<file path="src/rtl/cdb_result_stage.sv">
// Per-source result FIFOs feeding the CDB: requests to the arbiter, pops on its grant,
// registered broadcast. Optional grant checker enabled by defining CDB_GRANT_CHECK_EN.
module cdb_result_stage #(
  parameter int NSRC  = 3,
  parameter int TAGW  = 6,
  parameter int DATAW = 32,
  parameter int DEPTH = 2,
  localparam int SRCW = (NSRC > 1) ? $clog2(NSRC) : 1
) (
  input  logic                  clk,
  input  logic                  rst,
  input  logic                  i_flush,
  input  logic [NSRC-1:0]       i_fu_valid,
  output logic [NSRC-1:0]       o_fu_ready,
  input  logic [NSRC*TAGW-1:0]  i_fu_tag,
  input  logic [NSRC*DATAW-1:0] i_fu_data,
  output logic [NSRC-1:0]       o_req,
  input  logic [NSRC-1:0]       i_grant,
  output logic                  o_cdb_valid,
  output logic [TAGW-1:0]       o_cdb_tag,
  output logic [DATAW-1:0]      o_cdb_data,
  output logic [SRCW-1:0]       o_cdb_src
`ifdef CDB_GRANT_CHECK_EN
  ,
  output logic                  o_grant_err
`endif
);

  localparam int PTRW = $clog2(DEPTH);
  localparam int CNTW = PTRW + 1;
  localparam logic [CNTW-1:0] FULL = CNTW'(DEPTH);
  localparam logic [CNTW-1:0] ONE  = CNTW'(1);

  logic [TAGW-1:0]  tag_mem  [NSRC][DEPTH];
  logic [DATAW-1:0] data_mem [NSRC][DEPTH];
  logic [PTRW-1:0]  wr_ptr   [NSRC];
  logic [PTRW-1:0]  rd_ptr   [NSRC];
  logic [CNTW-1:0]  cnt      [NSRC];

  logic [NSRC-1:0]  nonempty;
  logic [NSRC-1:0]  push;
  logic [NSRC-1:0]  pop;
  logic [SRCW-1:0]  pop_idx;
  logic [TAGW-1:0]  head_tag;
  logic [DATAW-1:0] head_data;

  for (genvar g = 0; g < NSRC; g++) begin : g_status
    assign nonempty[g]   = (cnt[g] != '0);
    assign o_fu_ready[g] = (cnt[g] < FULL);
    assign push[g]       = i_fu_valid[g] & o_fu_ready[g];
    // Grant lags request by a cycle: a lone entry being popped must not re-request.
    assign o_req[g]      = (cnt[g] > ONE) | ((cnt[g] == ONE) & ~i_grant[g]);
  end

  // Descending scan so the lowest-index granted non-empty source wins a multi-hot grant.
  always_comb begin
    // NOTE: every always_comb output gets a default first so no path leaves it unassigned (no latch).
    pop       = '0;
    pop_idx   = '0;
    head_tag  = '0;
    head_data = '0;
    for (int i = NSRC - 1; i >= 0; i--) begin
      if (i_grant[i] && nonempty[i]) begin
        pop       = '0;
        pop[i]    = 1'b1;
        pop_idx   = SRCW'(i);
        head_tag  = tag_mem[i][rd_ptr[i]];
        head_data = data_mem[i][rd_ptr[i]];
      end
    end
  end

  // NOTE: FIFO storage is deliberately not reset; cnt alone decides which entries are live.
  always_ff @(posedge clk) begin
    for (int i = 0; i < NSRC; i++) begin
      if (push[i]) begin
        tag_mem[i][wr_ptr[i]]  <= i_fu_tag[i*TAGW +: TAGW];
        data_mem[i][wr_ptr[i]] <= i_fu_data[i*DATAW +: DATAW];
      end
    end
  end

  // NOTE: sequential state uses non-blocking assignments so every register samples pre-edge values.
  always_ff @(posedge clk) begin
    if (rst) begin
      for (int i = 0; i < NSRC; i++) begin
        cnt[i]    <= '0;
        wr_ptr[i] <= '0;
        rd_ptr[i] <= '0;
      end
      o_cdb_valid <= 1'b0;
      o_cdb_tag   <= '0;
      o_cdb_data  <= '0;
      o_cdb_src   <= '0;
    end else if (i_flush) begin
      for (int i = 0; i < NSRC; i++) begin
        cnt[i]    <= '0;
        wr_ptr[i] <= '0;
        rd_ptr[i] <= '0;
      end
      o_cdb_valid <= 1'b0;
    end else begin
      for (int i = 0; i < NSRC; i++) begin
        if (push[i]) wr_ptr[i] <= wr_ptr[i] + PTRW'(1);
        if (pop[i])  rd_ptr[i] <= rd_ptr[i] + PTRW'(1);
        if (push[i] && !pop[i])      cnt[i] <= cnt[i] + ONE;
        else if (pop[i] && !push[i]) cnt[i] <= cnt[i] - ONE;
      end
      o_cdb_valid <= |pop;
      if (|pop) begin
        o_cdb_tag  <= head_tag;
        o_cdb_data <= head_data;
        o_cdb_src  <= pop_idx;
      end
    end
  end

`ifdef CDB_GRANT_CHECK_EN
  logic grant_bad;

  assign grant_bad = ((i_grant != '0) && !$onehot(i_grant)) || (|(i_grant & ~nonempty));

  always_ff @(posedge clk) begin
    if (rst) o_grant_err <= 1'b0;
    else     o_grant_err <= grant_bad;
  end

  a_grant_onehot0: assert property (@(posedge clk) disable iff (rst) $onehot0(i_grant));
  a_push_only_when_ready: assert property (@(posedge clk) disable iff (rst)
    ((push & ~o_fu_ready) == '0));
`endif

endmodule

</file>
<file path="config.mk">
export PLATFORM = ihp-sg13g2
export DESIGN_NAME = cdb_result_stage
export DESIGN_NICKNAME = d
export VERILOG_FILES = /design/src/rtl/cdb_result_stage.sv
export SDC_FILE = /design/constraint.sdc
export NUM_CORES = 1
export LEC_CHECK = 0
export BUFFER_PORTS_ARGS = -buffer_cell sg13g2_buf_2
export CORE_MARGIN = 30
export CORE_UTILIZATION = 38
export CTS_BUF_LIST = sg13g2_buf_4
export CTS_CLUSTER_SIZE = 7
export DETAILED_ROUTE_END_ITERATION = 8
export PLACE_DENSITY = 0.64
export SYNTH_ARGS = -nofsm -noshare
export SYNTH_HDL_FRONTEND = slang
export SYNTH_SLANG_ARGS = --single-unit
</file>
<file path="constraint.sdc">
create_clock -name clk -period 1.8 [get_ports clk]
set_input_delay 0.18 -clock clk [delete_from_list [all_inputs] [get_ports clk]]
set_output_delay 0.18 -clock clk [all_outputs]
set_load 0.02 [all_outputs]
</file>
<file path="ihp-sg13g2_excerpts/config.mk">
# Excerpt of ihp-sg13g2/config.mk
# A value set with ?= is a default, which the design's own settings replace.
export DONT_USE_CELLS += \
sg13g2_lgcp_1 \
sg13g2_sighold \
sg13g2_slgcp_1 \
sg13g2_dfrbp_2
export IO_PLACER_V ?= Metal2
export IO_PLACER_H ?= Metal3
export MIN_ROUTING_LAYER    ?= Metal2
export MAX_ROUTING_LAYER    ?= Metal5
</file>
<file path="ihp-sg13g2_excerpts/tech.lef">
# Excerpt of ihp-sg13g2/lef/sg13g2_tech.lef
LAYER Metal1
  TYPE ROUTING ;
  DIRECTION HORIZONTAL ;
  PITCH 0.42 ;
  WIDTH 0.16 ;
END Metal1
LAYER Metal2
  TYPE ROUTING ;
  DIRECTION VERTICAL ;
  PITCH 0.48 ;
  WIDTH 0.20 ;
END Metal2
LAYER Metal3
  TYPE ROUTING ;
  DIRECTION HORIZONTAL ;
  PITCH 0.42 ;
  WIDTH 0.20 ;
END Metal3
LAYER Metal4
  TYPE ROUTING ;
  DIRECTION VERTICAL ;
  PITCH 0.48 ;
  WIDTH 0.20 ;
END Metal4
LAYER Metal5
  TYPE ROUTING ;
  DIRECTION HORIZONTAL ;
  PITCH 0.42 ;
  WIDTH 0.20 ;
END Metal5
# Excerpt of ihp-sg13g2/lef/sg13g2_stdcell.lef
SITE CoreSite
  CLASS CORE ;
  SIZE 0.48 BY 3.78 ;
END CoreSite
</file>
<file path="ihp-sg13g2_excerpts/setRC.tcl">
# Excerpt of ihp-sg13g2/setRC.tcl
# kohm/um and pF/um, for estimates until the routed wires are extracted.
set_layer_rc -layer Metal2 -resistance 2.53519E-03 -capacitance 1.69121E-04
set_layer_rc -layer Metal3 -resistance 1.54329E-03 -capacitance 1.82832E-04
set_layer_rc -layer Metal4 -resistance 6.31424E-04 -capacitance 1.66454E-04
set_layer_rc -layer Metal5 -resistance 6.84051E-04 -capacitance 8.57431E-05
set_wire_rc -signal -resistance 2.07259E-03 -capacitance 1.73072E-04
set_wire_rc -clock -resistance 2.48603E-03 -capacitance 1.44812E-04
</file>
<file path="ihp-sg13g2_excerpts/cells.lib">
/* Excerpt of the cell library that the flow read, with its values unchanged. It holds, for a
   selection of cell families, the type with the most total area after synthesis of run 1. It also
   covers part of the worst setup path after layout of run 1. Some of that path's arcs have their
   delay table, in full. Of an arc's conditions, only those that set its delay on the path are kept.
   Other cells, attributes and tables are omitted. */
/* ihp-sg13g2/lib/sg13g2_stdcell_typ_1p20V_25C.lib */
library (sg13g2_stdcell_typ_1p20V_25C) {
  delay_model : table_lookup;
  capacitive_load_unit (1,pf);
  leakage_power_unit : "1pW";
  time_unit : "1ns";
  voltage_unit : "1V";
  input_threshold_pct_fall : 50;
  input_threshold_pct_rise : 50;
  nom_temperature : 25;
  nom_voltage : 1.2;
  output_threshold_pct_fall : 50;
  output_threshold_pct_rise : 50;
  slew_lower_threshold_pct_fall : 20;
  slew_lower_threshold_pct_rise : 20;
  slew_upper_threshold_pct_fall : 80;
  slew_upper_threshold_pct_rise : 80;
  operating_conditions (sg13g2_stdcell_typ_1p20V_25C) {
    process : 1;
    temperature : 25;
    voltage : 1.2;
  }
  lu_table_template (TIMING_DELAY_7x7ds1) {
    variable_1 : input_net_transition;
    variable_2 : total_output_net_capacitance;
  }
  cell (sg13g2_a21o_1) {
    area : 12.7008;
    pin (X) {
      direction : "output";
      function : "((A1*A2)+B1)";
      max_capacitance : 0.3;
      timing () {
        related_pin : "B1";
        timing_sense : positive_unate;
        timing_type : combinational;
        when : "(A1 * !A2)";
        cell_fall (TIMING_DELAY_7x7ds1) {
          index_1 ("0.0186, 0.0966, 0.174, 0.3294, 0.6408, 1.263, 2.5074");
          index_2 ("0.001, 0.0234, 0.039, 0.0648, 0.108, 0.18, 0.3");
          values ( \
            "0.0901402, 0.154753, 0.190701, 0.248833, 0.345181, 0.505336, 0.771759", \
            "0.12255, 0.187535, 0.223801, 0.282021, 0.378277, 0.538487, 0.805015", \
            "0.146158, 0.212662, 0.249121, 0.307515, 0.404032, 0.564307, 0.83072", \
            "0.180788, 0.24963, 0.286374, 0.344934, 0.441959, 0.602351, 0.869126", \
            "0.228856, 0.303456, 0.340949, 0.39918, 0.496167, 0.656833, 0.923722", \
            "0.291131, 0.376099, 0.414691, 0.472539, 0.569275, 0.729958, 0.997325", \
            "0.370661, 0.475097, 0.517637, 0.578478, 0.676273, 0.835808, 1.10286" \
          );
        }
      }
    }
    pin (A1) {
      direction : "input";
      capacitance : 0.00271758;
      rise_capacitance : 0.00270998;
      fall_capacitance : 0.00272519;
    }
    pin (A2) {
      direction : "input";
      capacitance : 0.00280734;
      rise_capacitance : 0.00285139;
      fall_capacitance : 0.00276328;
    }
    pin (B1) {
      direction : "input";
      capacitance : 0.00263163;
      rise_capacitance : 0.00269596;
      fall_capacitance : 0.00256731;
    }
  }
  cell (sg13g2_a21oi_1) {
    area : 9.072;
    cell_leakage_power : 114.477;
    pin (Y) {
      direction : "output";
      function : "!((A1*A2)+B1)";
      max_capacitance : 0.3;
    }
    pin (A1) {
      direction : "input";
      capacitance : 0.00301392;
      rise_capacitance : 0.00298592;
      fall_capacitance : 0.00304192;
    }
    pin (A2) {
      direction : "input";
      capacitance : 0.00304949;
      rise_capacitance : 0.00309582;
      fall_capacitance : 0.00300316;
    }
    pin (B1) {
      direction : "input";
      capacitance : 0.00287829;
      rise_capacitance : 0.0029488;
      fall_capacitance : 0.00280779;
    }
  }
  cell (sg13g2_dfrbpq_1) {
    area : 48.9888;
    cell_leakage_power : 510.516;
    pin (Q) {
      direction : "output";
      function : "IQ";
      max_capacitance : 0.3;
    }
    pin (CLK) {
      direction : "input";
      capacitance : 0.00276968;
      rise_capacitance : 0.00296935;
      fall_capacitance : 0.00253673;
    }
    pin (D) {
      direction : "input";
      capacitance : 0.00141962;
      rise_capacitance : 0.00140953;
      fall_capacitance : 0.00142972;
    }
    pin (RESET_B) {
      direction : "input";
      capacitance : 0.00508666;
      rise_capacitance : 0.00509659;
      fall_capacitance : 0.00507838;
    }
    ff (IQ,IQN) {
      clear : "RESET_B'";
      clocked_on : "CLK";
      next_state : "D";
    }
  }
  cell (sg13g2_mux2_1) {
    area : 18.144;
    cell_leakage_power : 246.339;
    pin (X) {
      direction : "output";
      function : "(!S*A0)+(S*A1)";
      max_capacitance : 0.3;
    }
    pin (A0) {
      direction : "input";
      capacitance : 0.00278055;
      rise_capacitance : 0.00282301;
      fall_capacitance : 0.00273808;
    }
    pin (A1) {
      direction : "input";
      capacitance : 0.00288461;
      rise_capacitance : 0.0029269;
      fall_capacitance : 0.00284232;
    }
    pin (S) {
      direction : "input";
      capacitance : 0.00505031;
      rise_capacitance : 0.00509659;
      fall_capacitance : 0.00500403;
    }
  }
  cell (sg13g2_o21ai_1) {
    area : 9.072;
    pin (Y) {
      direction : "output";
      function : "!((A1+A2)*B1)";
      max_capacitance : 0.3;
      timing () {
        related_pin : "A2";
        timing_sense : negative_unate;
        timing_type : combinational;
        cell_rise (TIMING_DELAY_7x7ds1) {
          index_1 ("0.0186, 0.0966, 0.174, 0.3294, 0.6408, 1.263, 2.5074");
          index_2 ("0.001, 0.0234, 0.039, 0.0648, 0.108, 0.18, 0.3");
          values ( \
            "0.0584838, 0.216364, 0.323736, 0.501108, 0.797254, 1.29094, 2.11355", \
            "0.0878974, 0.251992, 0.359716, 0.537206, 0.834034, 1.32767, 2.1505", \
            "0.108542, 0.286795, 0.394957, 0.572486, 0.869307, 1.3633, 2.186", \
            "0.138326, 0.351492, 0.466028, 0.646014, 0.942668, 1.43697, 2.25916", \
            "0.182284, 0.454787, 0.590403, 0.787454, 1.09313, 1.58775, 2.4096", \
            "0.246029, 0.602823, 0.773941, 1.01491, 1.36082, 1.8818, 2.7062", \
            "0.341258, 0.812032, 1.03885, 1.34698, 1.78162, 2.39048, 3.28783" \
          );
        }
      }
    }
    pin (A1) {
      direction : "input";
      capacitance : 0.00337155;
      rise_capacitance : 0.00346418;
      fall_capacitance : 0.00327892;
    }
    pin (A2) {
      direction : "input";
      capacitance : 0.0033406;
      rise_capacitance : 0.00352754;
      fall_capacitance : 0.00315366;
    }
    pin (B1) {
      direction : "input";
      capacitance : 0.00320963;
      rise_capacitance : 0.00329962;
      fall_capacitance : 0.00311964;
    }
  }
}
</file>
==> Cells and area after synthesis of run 1, for the excerpt's cell types <==
{ "synth_cells_by_type": {"columns": ["cell_type", "count", "total_area_um2"], "rows": [
  ["dfrbpq_1", 281, 13765.9],
  ["mux2_1", 324, 5878.7],
  ["a21oi_1", 47, 426.4],
  ["a21o_1", 32, 406.4],
  ["o21ai_1", 28, 254.0],
  ["types not in the excerpt (22)", 301, 2811.9],
  ["total", 1013, 23543.3]
]} }

==> Slew, load and delay along the final worst setup path of run 1 <==
With extracted wires. A load is pins plus wire; the timer also models wire resistance, so a delay can differ from the table's value at that load.
{ "layout_path_start": {"path_type": "reg-to-reg", "launch_clk_at_ns": 0.4044} }
{ "layout_arcs": {"columns": ["cell_type", "arc", "edges", "wire_delay_in_ns", "in_slew_ns", "load_pF", "cell_delay_ns", "out_arrival_ns"], "rows": [
  ["dfrbpq_1", "CLK->Q", "rise->fall", 0.0000, 0.0463, 0.0233, 0.2219, 0.6264],
  ["o21ai_1", "A2->Y", "fall->rise", 0.0004, 0.0775, 0.0420, 0.3706, 0.9974],
  ["buf_1", "A->X", "rise->rise", 0.0003, 0.4324, 0.0355, 0.2512, 1.2489],
  ["buf_1", "A->X", "rise->rise", 0.0008, 0.1518, 0.0327, 0.1903, 1.4400],
  ["or2_1", "A->X", "rise->rise", 0.0006, 0.1395, 0.0039, 0.1154, 1.5560],
  ["a221oi_1", "B1->Y", "rise->fall", 0.0000, 0.0301, 0.0036, 0.0615, 1.6176],
  ["a21o_1", "B1->X", "fall->fall", 0.0000, 0.0733, 0.0038, 0.1208, 1.7385],
  ["a21oi_1", "A2->Y", "fall->rise", 0.0000, 0.0298, 0.0030, 0.0706, 1.8090]
]} }
{ "layout_capture": {"arrival_time_ns": 1.8091, "required_ns": 2.0668, "setup_slack_ns": 0.2577} }

==> flow_summary.yaml, run 1 <==
floorplanning:
  number_of_top_level_design_ports: 170
  core.rowCount: 65
  floorplan.die_area_um2: 95400
  coreArea_um2: 61100
  floorplan.initialDensity: 0.385
  chipHeight_um: 309
  fp.dieW_um: 309
  num_tap_cells: 0
setup_path:
  largest_driver_fanout_on_the_critical_path: 7
  timing.reg2reg.worst_path_depth: 7
  timing_worst_setup_path_type: "register to register"
  critical_path_arrival_ns: 1.81
  setup.worst_path.end_class: "register"
  crit_path_start_kind: "register"
  critical_path_required_ns: 2.07
yosys:
  netlist-cell-type-count: 27
  synth_top_flop_cell: "dfrbpq_1"
  post_synth.cell_area_avg_um2: 23.2
  yosys_warnings: 3
  synth-seq-area-share: 0.585
  yosys_register_bits: 281
  syn_inst: 1013
  post_synth_instance_area_um2: 23500
global_routing:
  grt_pass1_wl_um: 73400
  grt_start_max_net_pins: 9
  first_global_vias: 9905
  globalRouteOverflowTotal: 0
  track_usage: 0.0683
  grt_antenna_before_repair: 0
finish:
  finalCoreUtilization: 0.495
  num-nets-final: 1798
  drive_above_1_share: 0.162
  layout.cell_area.non_filler_um2: 30200
  area_delta_synth_final_pct: 28.5
  antennaDiodeCount: 0
detailed_routing:
  route.layer.metal2.wl_um: 27400
  detail-route-antenna-nets: 0
  detail_route.drc_violations: 0
  detailroute.wirelength.metal3_um: 22400
  metal4_length_um: 347
  route.final.wire_length_um: 50200
  drt-wirelength-per-cell_um: 29.3
  drc_violation_total_after_the_first_tritonroute_iteration: 343
  num_vias: 8851
  drt-vias-per-instance: 5.18
  drtPass1Iterations: 4
timing:
  hold_ws_ns: 0.0532
  timing.max_slew.rel_slack: 0.828
  timing_worst_slew_pin_value_ns: 0.432
  rsz0062_at_grt: "false"
  final-hold-violation-count: 0
  final_period_minus_worst_setup_slack_ns: 1.54
  timing.setup.tns_ns: 0
  timing_max_transition_violations_final: 0
  setup_viol: 0
  fanout_violations: 0
  skew_ns: 0.0178
  finalWorstSetupSlack_ns: 0.258
  period_share: 0.857
  fmax_mhz: 648
placement:
  placement.cell_area_um2: 27200
  io_buffer_count: 169
  detailed_place_hpwl_um: 39100
  gpl.final_weighted_congestion: 0.515
  dpl_worst_slack_ns: 0.239
clock_network:
  insertion_delay_ns: 0.40
  clk_root_buffer_cell: "buf_4"
  cts_repair_resize_count: 0
  htree_num_levels: 3
  hold_bufs_inserted_after_cts: 116
  clkTransAtPathRegs_ns: 0.05
  clock_path_buffers: 3
  postCtsSetupRepairBufs: 0
  cts.sink_count: 281
  cts_inserted_buffers: 62
  clock_tree_from_tritoncts: "built"
pwr:
  leakage_power_nw: 2110
  ir_drop_uv: 8420
  power.density_nw_per_um2: 488
worst_hold_path:
  holdPathStages: 3
  hold_path.class: "input pin to register"
job:
  maxCapViolations: 0
status:
  outcome: "finished, final reports clean"
path summary, 6_finish.rpt:
path | from | endpoint | slack, ns
worst min register to register | o_cdb_src[0] | o_cdb_src[0] | 0.32
worst min-delay path | i_grant[0] | cnt[0][0] | 0.05
worst max-delay path | cnt[2][0] | o_cdb_data[9] | 0.26
worst max register to register | cnt[2][0] | o_cdb_data[9] | 0.26
Yosys cell counts (3+ instances only):
cell | instances | area (um2)
mux2_1 | 324 | 5880
dfrbpq_1 | 281 | 13800
a21oi_1 | 47 | 426
inv_1 | 39 | 212
nand2_1 | 38 | 276
a21o_1 | 32 | 406
or2_1 | 31 | 281
a221oi_1 | 29 | 421
buf_2 | 29 | 263
nor2_1 | 29 | 210
o21ai_1 | 28 | 254
buf_1 | 27 | 196
nand2b_1 | 20 | 181
buf_4 | 14 | 203
a22oi_1 | 10 | 108
nor3_1 | 8 | 72.6
xnor2_1 | 7 | 102
nor2b_1 | 5 | 45.4
buf_8 | 3 | 70.8
nand3_1 | 3 | 27.2
xor2_1 | 3 | 43.5
state kept, by name (all words and copies together), names as in the netlist:
name         flops
cnt              6
o_cdb_src        2
tag_mem         36
rd_ptr           3
wr_ptr           3
data_mem       192
o_cdb_tag        6
o_cdb_valid      1
o_cdb_data      32
cell usage in the layout, fill, tap and decap left out:
cell,count
inv_2,10
buf_1,76
nor3_1,8
nor2b_1,5
dfrbpq_1,281
nand3_1,3
buf_8,1
xor2_1,3
buf_4,69
tiehi,281
o21ai_1,28
nand2b_1,20
mux2_1,324
or2_1,31
xnor2_1,7
a21oi_1,47
nand2_2,1
buf_2,194
dlygate4sd3_1,117
a21o_1,32
nor2_1,29
inv_1,63
nor2_2,1
a21o_2,1
a221oi_1,29
and2_1,1
a22oi_1,10
nand2_1,38
per-stage QoR:
stage          instances  power, mW
6_report            1710       14.8
5_1_grt             1710       15.3
4_1_cts             1709       14.9
3_5_place_dp        1494       11.8
3_3_place_gp        1494       11.7
2_1_floorplan       1293       11.3
critical path: stages, from the launching register on:
cell and delay (ns):
dfrbpq_1 0.22, o21ai_1 0.37, buf_1 0.25, buf_1 0.19, or2_1 0.12, a221oi_1 0.06, a21o_1 0.12, a21oi_1 0.07
per-layer routing:
| layer | up-vias | global-route usage | part of all wire |
|---|---|---|---|
| Metal1 | 4872 | - | - |
| Metal2 | 3922 | 0.166 | 0.55 |
| Metal3 | 57 | 0.112 | 0.45 |
| Metal4 | 0 | 0.000587 | 0.0069 |
| Metal5 | - | 0 | 0 |
kinds of logic (layout without fill, tap and decap cells):
kind of cell    after synthesis  count (layout)  synth area share
other cells                   1             281          0.000308
buf+inv                     113             530            0.0421
mux                         324             324             0.250
xor+xnor                     10              10           0.00617
simple gates                137             137            0.0478
compound gates              147             147            0.0693
flops                       281             281             0.585
layout make-up:
| cell class | count | area [um2] |
|---|---|---|
| Fill cell | 3448 | 30800 |
| Clock inverter | 34 | 203 |
| Inverter | 39 | 212 |
| Timing Repair Buffer | 392 | 4300 |
| Multi-Input combinational cell | 618 | 8780 |
| Sequential cell | 281 | 13800 |
| Clock buffer | 65 | 943 |
| Tie cell | 281 | 2040 |
power by group:
group	internal, mW	total [mW]	switching [mW]
clock	1.39	2.96	1.57
sequential	9.74	10.1	0.354
combinational	1.08	1.72	0.639
(Power assumes the default switching activity.)
==> run 2, diff against run 1 <==
--- a/config.mk
+++ b/config.mk
@@ -5,13 +5,14 @@
 export SDC_FILE = /design/constraint.sdc
 export NUM_CORES = 1
 export LEC_CHECK = 0
-export BUFFER_PORTS_ARGS = -buffer_cell sg13g2_buf_2
 export CORE_MARGIN = 30
 export CORE_UTILIZATION = 38
 export CTS_BUF_LIST = sg13g2_buf_4
 export CTS_CLUSTER_SIZE = 7
 export DETAILED_ROUTE_END_ITERATION = 8
-export PLACE_DENSITY = 0.64
+export DONT_BUFFER_PORTS = 1
+export PLACE_DENSITY = 0.61
+export SKIP_CTS_REPAIR_TIMING = 1
 export SYNTH_ARGS = -nofsm -noshare
 export SYNTH_HDL_FRONTEND = slang
 export SYNTH_SLANG_ARGS = --single-unit
==> constraint.sdc (replaced) <==
create_clock -name clk -period 1.8 [get_ports clk]
set_input_delay 0 -clock clk [delete_from_list [all_inputs] [get_ports clk]]
set_output_delay 0 -clock clk [all_outputs]
set_load 0.02 [all_outputs]
==> run 2 against run 1 <==
Effect of this change:
- the run now ends with max-fanout violations unresolved
- combinational power decreased by 9%
- non-clock buffer count fell by 168
- worst setup slack improved by 0.052 ns
- first-iteration DRC count fell by 8.7%
- total power decreased by 0.42%
- sequential share of layout area rose by 2.2 points
- register-to-register slack gained 0.05 ns
- sequential power about the same
- maximum frequency is 3.5% higher
- clock power about the same
- wire length shrank 0.53%
- die area unchanged
==> flow_summary.yaml, run 2 (synthesis results as in run 1) <==
clock_network:
  insertion_delay_ns: 0.41
  clock_path_buffers: 3
  clkTransAtPathRegs_ns: 0.05
  cts.sink_count: 281
  htree_num_levels: 3
  clock_tree_from_tritoncts: "built"
  cts_inserted_buffers: 60
  clk_root_buffer_cell: "buf_4"
global_routing:
  grt_pass1_wl_um: 69800
  grt_start_max_net_pins: 38
  grt_antenna_before_repair: 0
  track_usage: 0.0667
  globalRouteOverflowTotal: 0
  first_global_vias: 8471
finish:
  area_delta_synth_final_pct: 22.7
  final-seq-area_um2: 13800
  antennaDiodeCount: 0
  commonest_non_fill_non_tap_cells_in_the_layout: "mux2_1, dfrbpq_1, tiehi, dlygate4sd3_1"
  num-nets-final: 1628
  drive_above_1_share: 0.0713
  flip_flop_count_of_the_largest_register_all_copies_and_words_added: 192
  filler_cell_count: 3429
  multi_input_comb_area_um2: 8780
  final_common_cell: "mux2_1"
setup_path:
  longest_individual_stage_delay_on_the_worst_path_ns: 0.27
  setup.worst_path.end_class: "register"
  r2r_start: "cnt[0][0]"
  endpoint: "o_cdb_data[27]"
  timing.critical_path.cells: "o21ai_1, and2_1, buf_4, buf_1, a221oi_1, a21o_1, a21oi_1"
  critical_path_required_ns: 2.06
  critical_path_buf_inv_count: 2
  crit_path_start_kind: "register"
  timing_worst_setup_path_type: "register to register"
  timing.reg2reg.worst_path_depth: 7
  critical-path-slowest-cell: "o21ai_1"
  critical_path_s_top_delay_family: "compound AO/OA/AOI/OAI gates"
  critical_path.reg2reg.endpoint: "o_cdb_data[27]"
  reg2reg_setup_slack_ns: 0.31
  largest_driver_fanout_on_the_critical_path: 8
  critical_path.startpoint: "cnt[0][0]"
  critical_path_arrival_ns: 1.76
  worstSetupPathDepth: 7
pwr:
  power.density_nw_per_um2: 509
  leakage_power_nw: 2190
  ir_drop_uv: 10600
  sum_of_internal_switching_and_leakage_power_mw: 14.7
floorplanning:
  core.rowCount: 65
  num_tap_cells: 0
  floorplan.initialDensity: 0.385
  chipHeight_um: 309
  coreArea_um2: 61100
  floorplan.die_area_um2: 95400
  fp.dieW_um: 309
  number_of_top_level_design_ports: 170
placement:
  dpl_worst_slack_ns: 0.210
  io_buffer_count: 0
  gpl.final_weighted_congestion: 0.525
  detailed_place_hpwl_um: 38800
detailed_routing:
  drc_violation_total_after_the_first_tritonroute_iteration: 313
  num_vias: 8159
  drt-wirelength-per-cell_um: 32.3
  drtPass1Iterations: 5
  route.layer.metal2.wl_um: 27800
  detailroute.wirelength.metal3_um: 21700
  metal4_length_um: 391
  detail-route-antenna-nets: 0
  drt-vias-per-instance: 5.29
  detail_route.drc_violations: 0
  route.final.wire_length_um: 49900
timing:
  finalWorstSetupSlack_ns: 0.309
  fmax_mhz: 671
  timing_worst_slew_pin_value_ns: 0.830
  period_share: 0.828
  final-hold-violation-count: 0
  setup_viol: 0
  timing_max_transition_violations_final: 0
  rsz0062_at_grt: "false"
  skew_ns: 0.0298
  timing.max_slew.rel_slack: 0.669
  fanout_violations: 2
  final_period_minus_worst_setup_slack_ns: 1.49
  timing.setup.tns_ns: 0
job:
  maxCapViolations: 0
status:
  outcome: "finished, violations left"
  failed_checks: "max-fanout violations"
worst_hold_path:
  hold_path.class: "input pin to register"
[run 2: cell types whose count changed in the layout (fill, tap and decap cells not counted)]
cell and change:
buf_4 -2, inv_2 -5, inv_1 +4, buf_16 +1
buf_8 +3, inv_4 +2, buf_1 -12, dlygate4sd3_1 +8
buf_2 -166
[run 2: worst min-delay path by stage]
stage | start | to | depth (start not counted)
6_report | i_grant[0] | o_cdb_tag[4] | 4
5_1_grt | i_fu_data[45] | data_mem[0][109] | 2
4_1_cts | rst | o_cdb_data[16] | 1
3_5_place_dp | rst | o_cdb_data[17] | 1
3_3_place_gp | rst | o_cdb_data[17] | 1
2_1_floorplan | i_fu_valid[1] | cnt[1][1] | 2
[run 2: metal layers]
| metal | global-route usage | vias to the layer above | part of all wire |
|---|---|---|---|
| Metal1 | - | 4527 | - |
| Metal3 | 0.107 | 57 | 0.44 |
| Metal5 | 0 | - | 0 |
| Metal4 | 0 | 0 | 0.0078 |
| Metal2 | 0.166 | 3575 | 0.56 |
[run 2: per-stage QoR]
step / std cells / utilization / hold WS (ns) / area (um2)
2_1_floorplan: 1293 / - / 0.110 / 25600
3_3_place_gp: 1317 / 0.420 / 0.0969 / 25600
3_5_place_dp: 1317 / 0.420 / 0.0968 / 25600
4_1_cts: 1417 / 0.439 / -0.341 / 26800
5_1_grt: 1543 / 0.473 / 0.0435 / 28900
6_report: 1543 / 0.473 / 0.0857 / 28900
[run 2: cell type report]
cell class | count | area share
multi-input cells | 618 | 0.304
clock buffers | 65 | 0.0327
flip-flops and latches | 281 | 0.477
tie cells | 281 | 0.0706
inverters | 39 | 0.00735
repair buffers | 224 | 0.101
clock inverters | 35 | 0.00729
[run 2: worst reg2reg max path: stages (launching register included)]
cell and delay (ns):
dfrbpq_1 0.22, o21ai_1 0.27, and2_1 0.19, buf_4 0.15
buf_1 0.20, a221oi_1 0.12, a21o_1 0.15, a21oi_1 0.08
[run 2: report_power, final]
group          internal [mW]  total [mW]  switching (mW)
Clock                   1.39        2.99            1.60
Sequential              9.73        10.2           0.419
Combinational           1.00        1.56           0.561
==> run 3, diff against run 2 <==
--- a/config.mk
+++ b/config.mk
@@ -11,7 +11,7 @@
 export CTS_CLUSTER_SIZE = 7
 export DETAILED_ROUTE_END_ITERATION = 8
 export DONT_BUFFER_PORTS = 1
-export PLACE_DENSITY = 0.61
+export PLACE_DENSITY = 0.63
 export SKIP_CTS_REPAIR_TIMING = 1
 export SYNTH_ARGS = -nofsm -noshare
 export SYNTH_HDL_FRONTEND = slang
==> constraint.sdc (replaced) <==
create_clock -name clk -period 1.31 [get_ports clk]
set_input_delay 0 -clock clk [delete_from_list [all_inputs] [get_ports clk]]
set_output_delay 0 -clock clk [all_outputs]
set_load 0.02 [all_outputs]
==> run 3 against run 2 <==
Effect of this change:
- the flow finishes with violations (negative hold slack, max-fanout violations)
- maximum frequency up 23%
- count of clock-buffer cells in the layout unchanged
- sequential share of layout area down 0.76 points
- die area unchanged
- sequential cell count unchanged
- critical path depth down 1
- first-iteration DRC count up 8.3%
- wire length about the same
- cell count up 0.91%
- combinational power up 42%
- final area up 1.6%
- highest routed layer unchanged
==> flow_summary.yaml, run 3 (synthesis results as in run 1) <==
status:
  failed_checks: "negative hold slack, max-fanout violations"
  outcome: "finished, violations left"
finish:
  finalNonFillerCells: 1557
  finalCoreUtilization: 0.480
  flip_flop_count_of_the_largest_register_all_copies_and_words_added: 192
  final_common_cell: "mux2_1"
  filler_cell_count: 3435
  commonest_non_fill_non_tap_cells_in_the_layout: "mux2_1, tiehi, dfrbpq_1, dlygate4sd3_1, buf_4"
  area_delta_synth_final_pct: 24.7
  drive_above_1_share: 0.100
  num-nets-final: 1643
  antennaDiodeCount: 0
setup_path:
  longest_individual_stage_delay_on_the_worst_path_ns: 0.20
  critical_path_required_ns: 1.59
  critical-path-slowest-cell: "buf_4"
  crit_path_start_kind: "register"
  critical_path_buf_inv_count: 3
  setup.worst_path.end_class: "register"
  timing_worst_setup_path_type: "register to register"
  critical_path_s_top_delay_family: "buffers and inverters"
  largest_driver_fanout_on_the_critical_path: 8
  timing.critical_path.cells: "buf_1, nor2b_1, nor2b_1, buf_4, buf_1, mux2_1"
  critical_path_arrival_ns: 1.49
detailed_routing:
  route.final.wire_length_um: 49900
  drt-vias-per-instance: 5.38
  drtPass1Iterations: 4
  num_vias: 8379
  drc_violation_total_after_the_first_tritonroute_iteration: 339
  drt-wirelength-per-cell_um: 32.0
  detail_route.drc_violations: 0
  detail-route-antenna-nets: 0
pwr:
  sum_of_internal_switching_and_leakage_power_mw: 20.3
  power.density_nw_per_um2: 690
  ir_drop_uv: 16000
  leakage_power_nw: 2170
placement:
  detailed_place_hpwl_um: 38700
  gpl.final_weighted_congestion: 0.520
  post-place-cells: 1329
  io_buffer_count: 0
  dpl_worst_slack_ns: 0.000520
global_routing:
  track_usage: 0.0665
  grt_metal2_use: 0.158
  globalRouteOverflowTotal: 0
  busiest_layer: "Metal2"
  grt_start_max_net_pins: 38
  grt.metal3_usage: 0.112
  grt_antenna_before_repair: 0
  first_global_vias: 8855
  grt_util_metal4: 0
  grt_pass1_wl_um: 69700
clock_network:
  clock_tree_from_tritoncts: "built"
  htree_num_levels: 3
  clk_root_buffer_cell: "buf_4"
  clkTransAtPathRegs_ns: 0.05
  clock_path_buffers: 3
  cts_inserted_buffers: 60
  insertion_delay_ns: 0.41
  cts.sink_count: 281
floorplanning:
  number_of_top_level_design_ports: 170
  floorplan.initialDensity: 0.385
  fp.dieW_um: 309
  floorplan.die_area_um2: 95400
  coreArea_um2: 61100
  num_tap_cells: 0
  chipHeight_um: 309
  core.rowCount: 65
timing:
  fanout_violations: 2
  timing_worst_slew_pin_value_ns: 0.311
  skew_ns: 0.0240
  rsz0062_at_grt: "true"
  timing_max_transition_violations_final: 0
  timing.max_slew.rel_slack: 0.876
  period_share: 0.924
  final-hold-violation-count: 31
  setup_viol: 0
  fmax_mhz: 827
  final_period_minus_worst_setup_slack_ns: 1.21
  hold_ws_ns: -0.190
  finalWorstSetupSlack_ns: 0.100
worst_hold_path:
  hold_path.class: "input pin to register"
job:
  maxCapViolations: 0
## run 3: cell types whose count changed in the layout (fill, tap and decap cells not counted), sizes merged
cell / before / now
buf: 164 / 179
inv: 74 / 73
## run 3: cell type report
class,instances,area [um2],area share
inverter,39,214,0.00729
clock buffer,65,943,0.0321
tie,281,2040,0.0695
multi-input combinational,618,8780,0.299
timing repair buffer,239,3390,0.115
sequential,281,13800,0.469
clock inverter,34,218,0.00742
## run 3: worst register-to-register path, stage by stage, from the launching register on
cell and delay (ns):
dfrbpq_1 0.18, buf_1 0.09, nor2b_1 0.12, nor2b_1 0.19, buf_4 0.20, buf_1 0.14
mux2_1 0.17
## run 3: final timing paths
path                       start        endpoint  slack, ns  depth (start not counted)
setup / recovery       cnt[1][1]  tag_mem[0][20]       0.10                          6
hold / removal               rst  o_cdb_data[27]      -0.19                          3
setup reg to reg       cnt[1][1]  tag_mem[0][20]       0.10                          6
hold reg to reg   tag_mem[0][14]  tag_mem[0][14]       0.31                          1
## run 3: power breakdown
part           internal (mW)  total, mW  switching (mW)
sequential              13.4       14.0           0.575
combinational           1.42       2.21           0.789
clock                   1.92       4.09            2.16
total                   16.7       20.3            3.53
## run 3: per-stage QoR
stage | hold WS (ns) | setup TNS, ns | instance area (um2)
after floorplan | 0.110 | 0 | 25600
after global placement | 0.107 | 0 | 25900
after detailed placement | 0.110 | 0 | 25900
after CTS | -0.329 | -0.151 | 27100
after global routing | -0.263 | -0.0126 | 29400
final | -0.190 | 0 | 29400
## run 3: routing by layer
layer	wire length (um)	part of all wire
Metal2	26900	0.54
Metal3	22600	0.45
Metal4	404	0.0081
Metal5	0	0
